`src/rtl/alu_pkg.sv`:
```
// Shared opcode and FSM state definitions for the execute unit and the ALU decoder.
package alu_pkg;

    // ALU operation codes driven by the decoder on ALUControl
    localparam logic [3:0] ALU_ADD  = 4'b0000;
    localparam logic [3:0] ALU_SUB  = 4'b0001;
    localparam logic [3:0] ALU_SLL  = 4'b0010;
    localparam logic [3:0] ALU_SLT  = 4'b0011;
    localparam logic [3:0] ALU_SLTU = 4'b0100;
    localparam logic [3:0] ALU_XOR  = 4'b0101;
    localparam logic [3:0] ALU_SHR  = 4'b0110;  // SRL, or SRA when ShiftArith=1
    localparam logic [3:0] ALU_OR   = 4'b1000;
    localparam logic [3:0] ALU_AND  = 4'b1001;

    // Sequencer states
    localparam logic [1:0] ST_IDLE  = 2'b00;
    localparam logic [1:0] ST_SHIFT = 2'b01;
    localparam logic [1:0] ST_DONE  = 2'b10;

    // True for the codes handled by the serial shifter
    function automatic logic is_shift_op(input logic [3:0] op);
        return (op == ALU_SLL) || (op == ALU_SHR);
    endfunction

endpackage

```
`src/rtl/alu_comb.sv`:
```
// Single-cycle ALU operations; shift and unused codes produce 0 (shifts run serially upstream).
module alu_comb
    import alu_pkg::*;
#(
    parameter int unsigned WIDTH = 32
) (
    input  logic [3:0]       op_i,
    input  logic [WIDTH-1:0] a_i,
    input  logic [WIDTH-1:0] b_i,
    output logic [WIDTH-1:0] result_o
);

    // Decode the operation code into a combinational result
    always_comb begin
        result_o = '0;
        unique case (op_i)
            ALU_ADD:  result_o = a_i + b_i;
            ALU_SUB:  result_o = a_i - b_i;
            ALU_SLT:  result_o = {{(WIDTH-1){1'b0}}, ($signed(a_i) < $signed(b_i))};
            ALU_SLTU: result_o = {{(WIDTH-1){1'b0}}, (a_i < b_i)};
            ALU_XOR:  result_o = a_i ^ b_i;
            ALU_OR:   result_o = a_i | b_i;
            ALU_AND:  result_o = a_i & b_i;
            default:  result_o = '0;
        endcase
    end

endmodule

```
`src/rtl/seq_alu.sv`:
```
// Multi-cycle execute unit: single-cycle ops in one registered cycle, shifts one bit per cycle.
module seq_alu
    import alu_pkg::*;
#(
    parameter int unsigned WIDTH = 32
) (
    input  logic             clk,
    input  logic             reset,
    input  logic             start,
    input  logic [3:0]       ALUControl,
    input  logic             ShiftArith,
    input  logic [WIDTH-1:0] SrcA,
    input  logic [WIDTH-1:0] SrcB,
    output logic [WIDTH-1:0] ALUResult,
    output logic             Zero,
    output logic             busy,
    output logic             done
);

    localparam int unsigned SW = $clog2(WIDTH);
    localparam logic [SW-1:0] CntOne = 1;

    logic [1:0]       state_q, state_d;
    logic [SW-1:0]    cnt_q, cnt_d;
    logic [WIDTH-1:0] sh_q, sh_d;
    logic             left_q, left_d;
    logic             arith_q, arith_d;
    logic [WIDTH-1:0] result_q, result_d;
    logic             zero_q, zero_d;

    logic [WIDTH-1:0] comb_result;
    logic [WIDTH-1:0] sh_step;
    logic [SW-1:0]    shamt;
    logic             accept;

    alu_comb #(
        .WIDTH (WIDTH)
    ) u_alu_comb (
        .op_i     (ALUControl),
        .a_i      (SrcA),
        .b_i      (SrcB),
        .result_o (comb_result)
    );

    assign shamt  = SrcB[SW-1:0];
    assign accept = start && (state_q != ST_SHIFT);

    // One-bit shift of the working register; SRA replicates the current MSB
    always_comb begin
        if (left_q) begin
            sh_step = {sh_q[WIDTH-2:0], 1'b0};
        end else begin
            sh_step = {arith_q & sh_q[WIDTH-1], sh_q[WIDTH-1:1]};
        end
    end

    // Next-state logic: accept from IDLE/DONE, iterate in SHIFT, retire through DONE
    always_comb begin
        state_d  = state_q;
        cnt_d    = cnt_q;
        sh_d     = sh_q;
        left_d   = left_q;
        arith_d  = arith_q;
        result_d = result_q;
        zero_d   = zero_q;

        if (accept) begin
            if (is_shift_op(ALUControl)) begin
                if (shamt == '0) begin
                    result_d = SrcA;
                    zero_d   = (SrcA == '0);
                    state_d  = ST_DONE;
                end else begin
                    sh_d    = SrcA;
                    cnt_d   = shamt;
                    left_d  = (ALUControl == ALU_SLL);
                    arith_d = (ALUControl == ALU_SHR) && ShiftArith;
                    state_d = ST_SHIFT;
                end
            end else begin
                result_d = comb_result;
                zero_d   = (comb_result == '0);
                state_d  = ST_DONE;
            end
        end else if (state_q == ST_SHIFT) begin
            sh_d  = sh_step;
            cnt_d = cnt_q - CntOne;
            if (cnt_q == CntOne) begin
                result_d = sh_step;
                zero_d   = (sh_step == '0);
                state_d  = ST_DONE;
            end
        end else if (state_q == ST_DONE) begin
            state_d = ST_IDLE;
        end
    end

    // State and datapath registers with synchronous reset
    always_ff @(posedge clk) begin
        if (reset) begin
            state_q  <= ST_IDLE;
            cnt_q    <= '0;
            sh_q     <= '0;
            left_q   <= 1'b0;
            arith_q  <= 1'b0;
            result_q <= '0;
            zero_q   <= 1'b1;
        end else begin
            state_q  <= state_d;
            cnt_q    <= cnt_d;
            sh_q     <= sh_d;
            left_q   <= left_d;
            arith_q  <= arith_d;
            result_q <= result_d;
            zero_q   <= zero_d;
        end
    end

    assign ALUResult = result_q;
    assign Zero      = zero_q;
    assign busy      = (state_q == ST_SHIFT);
    assign done      = (state_q == ST_DONE);

endmodule
```
`config.mk`:
```
export PLATFORM = asap7
export DESIGN_NAME = seq_alu
export DESIGN_NICKNAME = d
export VERILOG_FILES = /design/src/rtl/alu_pkg.sv /design/src/rtl/alu_comb.sv /design/src/rtl/seq_alu.sv
export SDC_FILE = /design/constraint.sdc
export NUM_CORES = 1
export LEC_CHECK = 0
export BUFFER_PORTS_ARGS = -buffer_cell BUFx3_ASAP7_75t_R
export CORE_MARGIN = 2
export CORE_UTILIZATION = 60
export CORNER = TC
export CTS_CLUSTER_DIAMETER = 5
export DETAILED_ROUTE_END_ITERATION = 8
export PLACE_DENSITY = 0.85
export SYNTH_ARGS = -nofsm -noshare
export SYNTH_HDL_FRONTEND = slang
export SYNTH_SLANG_ARGS = --single-unit
export TNS_END_PERCENT = 5
```
`constraint.sdc`:
```
# times in ps, capacitances in fF
create_clock -name clk -period 730 [get_ports clk]
set_clock_uncertainty 20 [all_clocks]
set_input_delay 182.5 -clock clk [delete_from_list [all_inputs] [get_ports clk]]
set_output_delay 182.5 -clock clk [all_outputs]
set_load 3 [all_outputs]
```
==> run summary, run 1 <==
ratio of cells with drive above 1 in the final layout - 43.7%
Mapped Cells - 1419
Largest stage delay, worst path - 44 ps
Die Area - 411 sq um
first-pass GRT wire length - 6750 um
Antenna Nets Post-Route - 0
cell area power density - 2850 nW/um^2
top cells by area, synth - DFFHQNx1 (14%), AO21x1 (10%), AND2x2 (8.2%), OA211x2 (6.3%), OA21x2 (5.1%)
Starting Density - 61.6%
Design Power - 479 uW
P_leak - 0.141 uW
CTS Buf Count - 9
vias - 14400
area leader, netlist - DFFHQNx1
Slew Viols, Final - 0
Least-Margin Pin Slew - 268 ps
reg-to-reg slack, setup - 218 ps
CP Buf/Inv Count - 2
Crit path depth - 20
max-cap violations - 0
sequential share of the synthesized area - 13.6%
Worst path top cell family by delay - compound AO/OA/AOI/OAI gates
CTS resizes - 0
Cells after DPL - 1572
vias in the first global route - 12500
final hold violation count - 0
Core Area - 258 sq um
clk slew on worst S/H paths - 22 ps
Area Overhead vs Synth - 5.54%
setup TNS - 0 ps
r2r worst-path depth - 11
syn nets - 1494
Startpoint Class - input port
drc violations - 0
top-area cell type share of the netlist area - 13.6%
Total GRT Usage - 12.6%
via density per instance - 9.10
most frequent cells in the layout - AO21x1 (186), AND2x2 (149), BUFx3 (146)
worst hold stages - 1
CP required - 762 ps
Post-Route WL - 4500 um
# hold bufs at CTS - 0
FMAX - 1.48 GHz
clock latency on the worst-skew pair - 65 ps
asr flop ratio synth - 0%
Ports - 107
CTS tree - built
Num Clock Sinks - 74
WL/cell - 2.83 um
Port Buffers - 106
H-tree depth - 3
post-synthesis register bit count - 74
root buffer cell - BUFx4
Crit Path Category - in -> reg
maximum VDD drop - 2620 uV
Non-Filler Instances - 1588
worst path cell trace - BUFx3 > XOR2x1 > AO211x2 > AO221x1 > AOI221x1 > OA211x2 > OA31x2 > OAI22x1 > NAND2x1 > INVx1 > MAJx2 > MAJx2 > FAx1 > OR4x1 > OA211x2 > OAI21x1 > NOR2x1 > AND5x1 > AO21x1 > AO21x2
post-CTS setup buffer count - 0
ANT cells - 0
RSZ-0062 raised after global routing - false
DIE HEIGHT - 20.3 um
status - finished, final reports clean
post-synth cell types - 51
Mapped Avg Cell Area - 0.112 sq um
Nets - 1540
commonest non-fill, non-tap cell in the layout - AO21x1
Max clock buf depth - 2
Max-Slew Margin vs Limit - 16.4%
critical path's slowest cell - OA211x2
CP Capture Type - flop
Top FF cell, synth - DFFHQNx1
Syn. warnings - 1
Max FO, Critical Path - 3
Row Count - 59
Hold/Removal Path Class - reg -> reg
worst reg2reg endpoint - Zero
grt ovf - 0
utilization after layout - 65.1%
hpwl dp - 3560 um
fin crit period - 674 ps
GPL Wtd Cong - 0.639
router iterations before antenna repair - 4
final setup fails - 0
die width - 20.3 um
reg-to-reg critical path startpoint - left_q
largest net degree at the start of global routing - 59
mapped cell area - 159 sq um
initial DRC count - 440
Hold Crit Start - ALUResult[22]
Endpoint, Worst Hold - ALUResult[22]
CP arrival - 706 ps
period utilisation layout - 92.3%
[sequential cells by signal, summed over array words and instances (netlist names)]
name,cells
Zero,1
state_q,2
arith_q,1
sh_q,32
left_q,1
ALUResult,32
cnt_q,5
[worst max path at each step]
stage / start / endpoint / slack (ps)
after global placement: SrcA[4] / Zero / 2
after global routing: SrcA[4] / Zero / 50
after CTS: SrcA[4] / Zero / 64
after floorplan: SrcB[3] / Zero / 23
after detailed placement: SrcA[4] / Zero / -9
final: SrcA[4] / Zero / 56
[stage by stage]
stage	hold slack, ps	cell area, sq um	setup slack, ps
2_1_floorplan	36.4	159	23.1
3_3_place_gp	38.7	166	1.66
3_5_place_dp	39.2	166	-9.11
4_1_cts	39.1	168	63.5
5_1_grt	42.5	168	50.0
6_report	38.7	168	56.0
[area by class of cell]
cell class / instances / area [sq um]
inverter: 130 / 5.72
clock buffer: 15 / 1.57
clock inverter: 1 / 0.0729
tap: 118 / 3.44
fill: 1393 / 90.2
multi-input combinational: 1101 / 122
timing repair buffer: 149 / 13.2
sequential: 74 / 21.6
[Yosys cell counts (5+ instances only)]
library cell	number
AND2x2	149
DFFHQNx1	74
BUFx4f	5
MAJx2	56
NAND2x1	73
OAI21x1	41
AO32x1	14
BUFx3	11
OA21x2	80
AO31x2	6
AO221x1	21
OA22x2	6
AOI221x1	16
AO22x1	6
XOR2x2	27
BUFx6f	11
BUFx2	87
AOI21x1	38
OR2x2	19
AOI22x1	17
NOR2x1	48
AO21x1	187
OR4x1	12
INVx1	128
AND4x1	25
OA221x2	5
AND3x1	32
AND5x1	11
OR5x1	5
XNOR2x2	20
OAI22x1	11
OA211x2	86
AOI211x1	28
OR3x1	26
[worst reg2reg max path, delay by kind of cell, from the launching register on]
kind,cells,stage delay [ps]
buf+inv,3,178
simple gates,4,127
compound gates,4,125
flops,1,51
[power by group]
part / internal, uW / switching (uW) / total, uW
clock: 37.3 / 42.5 / 79.8
combinational: 123 / 140 / 263
sequential: 130 / 5.68 / 136
total: 291 / 188 / 479
[layer usage]
layer  GRT usage [%]  part of all wire (%)  wire length (um)  vias up
M5              3.05                   3.8               169        4
M2              28.5                    31              1400     7661
M1                 -                     -                 -     5205
M4              3.73                    17               759      150
M7                 0                     0                 0        -
M3              25.7                    48              2170     1427
M6                 0                  0.13                 6        0
[cells by family (layout without fill, tap and decap cells)]
kind of cell	after synthesis	after routing	synth area share [%]
adder cells (fa/ha/maj)	59	59	5.00
AO/OA/AOI/OAI	576	576	42.5
flip-flops	74	74	13.6
buffers and inverters	244	295	9.56
XOR/XNOR	55	55	5.62
AND/OR/NAND/NOR	411	411	23.8
Note: power is estimated with default switching activity, not from simulation.
==> run 2: changes to the inputs <==
==> constraint.sdc (replaced) <==
# times in ps, capacitances in fF
create_clock -name clk -period 640 [get_ports clk]
set_clock_uncertainty 20 [all_clocks]
set_input_delay 160 -clock clk [delete_from_list [all_inputs] [get_ports clk]]
set_output_delay 160 -clock clk [all_outputs]
set_load 3 [all_outputs]
==> run summary, run 2 (same netlist as run 1, synthesis figures left out) <==
status - finished, final reports clean
DIE HEIGHT - 20.3 um (unchanged)
M2 usage - 28.5% (+0.065 points)
final setup fails - 0 (unchanged)
die width - 20.3 um (unchanged)
Num Clock Sinks - 74 (unchanged)
Max clock buf depth - 2 (unchanged)
CP Capture Type - flop
grt M4 use - 4.32% (+0.59 points)
Die Area - 411 sq um (unchanged)
M3 Track Usage GR - 26.3% (+0.68 points)
utilization after layout - 69.2% (+4.1 points)
Antenna Nets Post-Route - 0 (unchanged)
drc violations - 0 (unchanged)
Max FO, Critical Path - 2 (-1)
max-cap violations - 0 (unchanged)
gr busiest metal - M2
Row Count - 59 (unchanged)
Core Area - 258 sq um (unchanged)
hold slack - 41.0 ps (+2.26 ps)
CTS Buf Count - 9 (unchanged)
commonest non-fill, non-tap cell in the layout - BUFx3
WL/cell - 2.71 um (-4.2%)
Slew Viols, Final - 0 (unchanged)
ANT cells - 0 (unchanged)
Area Overhead vs Synth - 12.2%
via density per instance - 8.80 (-3.2%)
vias - 15000 (+3.5%)
clock latency on the worst-skew pair - 66 ps (about the same)
Least-Margin Pin Slew - 205 ps (-63.1 ps)
CTS tree - built
Ports - 107 (unchanged)
hpwl dp - 3660 um (+2.9%)
FMAX - 1.63 GHz
post-CTS setup buffer count - 0 (unchanged)
grt ovf - 0 (unchanged)
Startpoint Class - input port
GPL Wtd Cong - 0.657 (+2.8%)
root buffer cell - BUFx4
cell area power density - 3350 nW/um^2 (+17%)
Nets - 1651 (+7.2%)
CP required - 673 ps (-89 ps)
period utilisation layout - 95.9%
Port Buffers - 106 (unchanged)
P_leak - 0.155 uW (+9.9%)
setup TNS - 0 ps (unchanged)
vias in the first global route - 13000 (+3.6%)
DP Area - 176 sq um (+6.0%)
router iterations before antenna repair - 4 (unchanged)
Hold/Removal Path Class - reg -> reg
first-pass GRT wire length - 6870 um (+1.8%)
initial DRC count - 482 (+9.5%)
Post-Route WL - 4610 um (+2.5%)
clk slew on worst S/H paths - 26 ps (+4 ps)
final hold violation count - 0 (unchanged)
final instance area - 178 sq um (+6.3%)
Design Power - 597 uW (+25%)
fin crit period - 614 ps
ratio of cells with drive above 1 in the final layout - 47.6% (+4.0 points)
CP arrival - 647 ps (-60 ps)
H-tree depth - 3 (unchanged)
CTS resizes - 0 (unchanged)
Starting Density - 61.6% (unchanged)
# hold bufs at CTS - 0 (unchanged)
Max-Slew Margin vs Limit - 36.1% (+20 points)
most frequent cells in the layout - BUFx3 (253), AO21x1 (186), AND2x2 (149)
largest net degree at the start of global routing - 59 (unchanged)
maximum VDD drop - 2520 uV (-4.0%)
Crit Path Category - in -> reg
Total GRT Usage - 12.9% (+0.30 points)
RSZ-0062 raised after global routing - false
run 2: cell types whose count changed in the layout (fill, tap and decap cells not counted), sizes merged:
cell	delta
BUF	+111
run 2: final cells by class:
| cell class | instances | area, sq um |
|---|---|---|
| fillers | 1356 | 79.6 |
| repair buffers | 260 | 23.2 |
| clock buffers | 15 | 2.20 |
| multi-input cells | 1101 | 122 |
| flip-flops and latches | 74 | 21.6 |
| well taps | 118 | 3.44 |
| clock inverters | 1 | 0.0729 |
| inverters | 130 | 5.72 |
run 2: through the flow:
step | cells | setup WS (ps)
floorplan | 1419 | -26.2
global placement | 1683 | -27.6
detailed placement | 1683 | -42.0
CTS | 1699 | 30.8
global route | 1699 | 17.2
finish | 1699 | 26.4
run 2: worst paths after layout:
| path | start | end | slack (ps) | cells after the start |
|---|---|---|---|---|
| worst max-delay path | SrcB[4] | Zero | 26 | 20 |
| worst min-delay path | sh_q[6] | sh_q[6] | 41 | 1 |
| worst max register to register | left_q | Zero | 172 | 11 |
| worst min register to register | sh_q[6] | sh_q[6] | 41 | 1 |
run 2: report_power, final:
| part | total (uW) | switching [uW] | leakage (uW) | internal [uW] |
|---|---|---|---|---|
| combinational | 324 | 165 | 0.135 | 158 |
| sequential | 155 | 6.44 | 0.0166 | 149 |
| clock | 118 | 51.8 | 0.00306 | 66.5 |
run 2: layer usage:
| metal | wire length (um) | part of all wire [%] |
|---|---|---|
| M6 | 9 | 0.20 |
| M2 | 1380 | 30 |
| M4 | 802 | 17 |
| M3 | 2230 | 48 |
| M5 | 193 | 4.2 |
| M7 | 0 | 0 |
run 2: critical path, stage by stage:
cell and delay [ps]:
BUFx3 16, XOR2x1 27, AO211x2 24, AO221x1 36
AOI221x1 24, OA211x2 38, OA31x2 34, OAI22x1 18
NAND2x1 19, INVx1 11, MAJx2 26, MAJx2 28
FAx1 26, OR4x1 25, OA211x2 29, OAI21x1 15
NOR2x1 12, AND5x1 36, AO21x1 19, AO21x2 20
==> run 3: changes to the inputs <==
--- a/config.mk
+++ b/config.mk
@@ -5,8 +5,9 @@
 export SDC_FILE = /design/constraint.sdc
 export NUM_CORES = 1
 export LEC_CHECK = 0
+export ABC_AREA = 1
 export BUFFER_PORTS_ARGS = -buffer_cell BUFx3_ASAP7_75t_R
-export CORE_MARGIN = 2
+export CORE_MARGIN = 1
 export CORE_UTILIZATION = 60
 export CORNER = TC
 export CTS_CLUSTER_DIAMETER = 5
==> run summary, run 3 <==
post-CTS setup buffer count - 0 (unchanged)
Die Area - 359 sq um (-13%)
mapped cell area - 172 sq um (+8.4%)
hpwl dp - 3980 um (+8.6%)
Mapped Avg Cell Area - 0.106 sq um (-5.8%)
sequential share of the synthesized area - 12.5% (-1.1 points)
Cells after DPL - 1952 (+16%)
die width - 19.0 um (-6.6%)
top cells by area, synth - DFFHQNx1 (13%), AOI21x1 (11%), NAND2x1 (10%), NOR2x1 (9.1%), OAI21x1 (9.0%)
Top FF cell, synth - DFFHQNx1
reg-to-reg slack, setup - 184 ps (+13 ps)
FMAX - 1.69 GHz (+3.6%)
# hold bufs at CTS - 0 (unchanged)
Mapped Cells - 1633 (+15%)
commonest cells in the netlist - INVx1 (223), NAND2x1 (198), NOR2x1 (180)
area leader, netlist - DFFHQNx1
Hold/Removal Path Class - reg -> reg
Nets - 1914 (+16%)
post-synthesis register bit count - 74 (unchanged)
CP arrival - 622 ps (-24 ps)
Max FO, Critical Path - 2 (unchanged)
clock latency on the worst-skew pair - 66 ps (about the same)
CTS Buf Count - 9 (unchanged)
GPL Wtd Cong - 0.672 (+2.3%)
vias - 15500 (+3.5%)
clk slew on worst S/H paths - 24 ps (-2 ps)
RSZ-0062 raised after global routing - false
Num Clock Sinks - 74 (unchanged)
sequential cell area - 21.6 sq um (unchanged)
Syn. warnings - 1 (unchanged)
Max clock buf depth - 2 (unchanged)
Hold Crit Start - sh_q[5]
Total GRT Usage - 15.7% (+2.8 points)
vias in the first global route - 14100 (+8.9%)
root buffer cell - BUFx4
period utilisation layout - 92.6% (-3.3 points)
cell area power density - 3090 nW/um^2 (-7.7%)
router iterations before antenna repair - 4 (unchanged)
Worst path top cell family by delay - simple AND/OR/NAND/NOR gates
final instance area - 196 sq um (+9.6%)
drc violations - 0 (unchanged)
asr flop ratio synth - 0% (unchanged)
final setup fails - 0 (unchanged)
ANT cells - 0 (unchanged)
Row Count - 62 (+5.1%)
pre-CTS setup slack - -17.6 ps (+24.4 ps)
CP Capture Type - flop
top-area cell type share of the netlist area - 12.5% (-1.1 points)
CTS tree - built
Starting Density - 61.0% (-0.69 points)
maximum VDD drop - 1930 uV (-23%)
CP required - 670 ps (-3 ps)
WL/cell - 2.39 um (-12%)
Crit Path Category - in -> reg
largest net degree at the start of global routing - 54 (-8.5%)
area of the multi-input gates - 134 sq um (+9.2%)
reg-to-reg critical path startpoint - state_q[1]
most frequent cells in the layout - BUFx3 (267), INVx1 (222), NAND2x1 (198)
Endpoint, Worst Hold - sh_q[5]
Ports - 107 (unchanged)
Largest stage delay, worst path - 38 ps (about the same)
P_leak - 0.165 uW (+6.3%)
fin crit period - 592 ps (-21.2 ps)
worst hold stages - 1 (unchanged)
Non-Filler Instances - 1968 (+16%)
utilization after layout - 69.1% (about the same)
Slew Viols, Final - 0 (unchanged)
worst reg2reg endpoint - ALUResult[18]
initial DRC count - 267 (-45%)
Startpoint Class - input port
Area Overhead vs Synth - 13.4%
critical path's slowest cell - OA211x2
r2r worst-path depth - 11 (unchanged)
DP Area - 194 sq um (+9.8%)
Least-Margin Pin Slew - 178 ps (-26.3 ps)
final worst slack - 47.6 ps (+21.2 ps)
post-synth cell types - 40 (-22%)
DIE HEIGHT - 19.0 um (-6.6%)
Antenna Nets Post-Route - 0 (unchanged)
max-cap violations - 0 (unchanged)
H-tree depth - 3 (unchanged)
hold slack - 38.7 ps (-2.34 ps)
CP Buf/Inv Count - 3 (+1)
CTS resizes - 0 (unchanged)
status - finished, final reports clean
Core Area - 283 sq um (+9.6%)
ratio of cells with drive above 1 in the final layout - 30.5% (-17 points)
filler instances - 1442 (+6.3%)
via density per instance - 7.87 (-11%)
top-count cell post-synth - INVx1
commonest non-fill, non-tap cell in the layout - BUFx3
final hold violation count - 0 (unchanged)
grt ovf - 0 (unchanged)
Port Buffers - 106 (unchanged)
Max-Slew Margin vs Limit - 44.3% (+8.2 points)
syn nets - 1708 (+14%)
first-pass GRT wire length - 7190 um (+4.6%)
Post-Route WL - 4700 um (+1.9%)
[run 3: metrics by stage]
| stage | setup TNS, ps | total power (uW) |
|---|---|---|
| 2_1_floorplan | -24.7 | 415 |
| 3_3_place_gp | -8.41 | 491 |
| 4_1_cts | 0 | 600 |
| 6_report | 0 | 605 |
| 3_5_place_dp | -17.6 | 495 |
| 5_1_grt | 0 | 618 |
[run 3: logic make-up (layout without fill, tap and decap cells)]
logic type,Yosys count,after routing,synth area share [%]
compound gates,546,546,37.0
xor+xnor,62,62,5.77
fa+ha+maj,4,4,0.431
buf+inv,314,525,10.0
flops,74,74,12.5
simple gates,633,633,34.2
[run 3: cell type report]
type / instances / area share (%)
clock buffers: 14 / 0.999
clock inverters: 2 / 0.0745
inverters: 237 / 5.41
multi-input cells: 1245 / 68.3
flip-flops and latches: 74 / 11.0
well taps: 124 / 1.85
repair buffers: 272 / 12.3
[run 3: how the worst max path moves through the flow]
stage               cells after the start  endpoint     from
floorplan                              24      Zero  SrcA[7]
global placement                       26      Zero  SrcA[0]
detailed placement                     26      Zero  SrcA[0]
CTS                                    26      Zero  SrcA[0]
global route                           26      Zero  SrcA[1]
finish                                 26      Zero  SrcA[0]
[run 3: per-layer routing]
layer | vias up | global-route usage [%] | wire, um
M1 | 5871 | - | -
M2 | 8066 | 33.9 | 1390
M3 | 1383 | 34.0 | 2370
M4 | 165 | 4.51 | 788
M5 | 2 | 3.41 | 141
M6 | 0 | 0 | 2
M7 | - | 0 | 0
[run 3: where the power goes]
part	total, uW	internal [uW]	leakage, uW	switching [uW]
sequential	153	147	0.0165	6.12
combinational	341	139	0.146	203
clock	110	59.4	0.00276	50.5
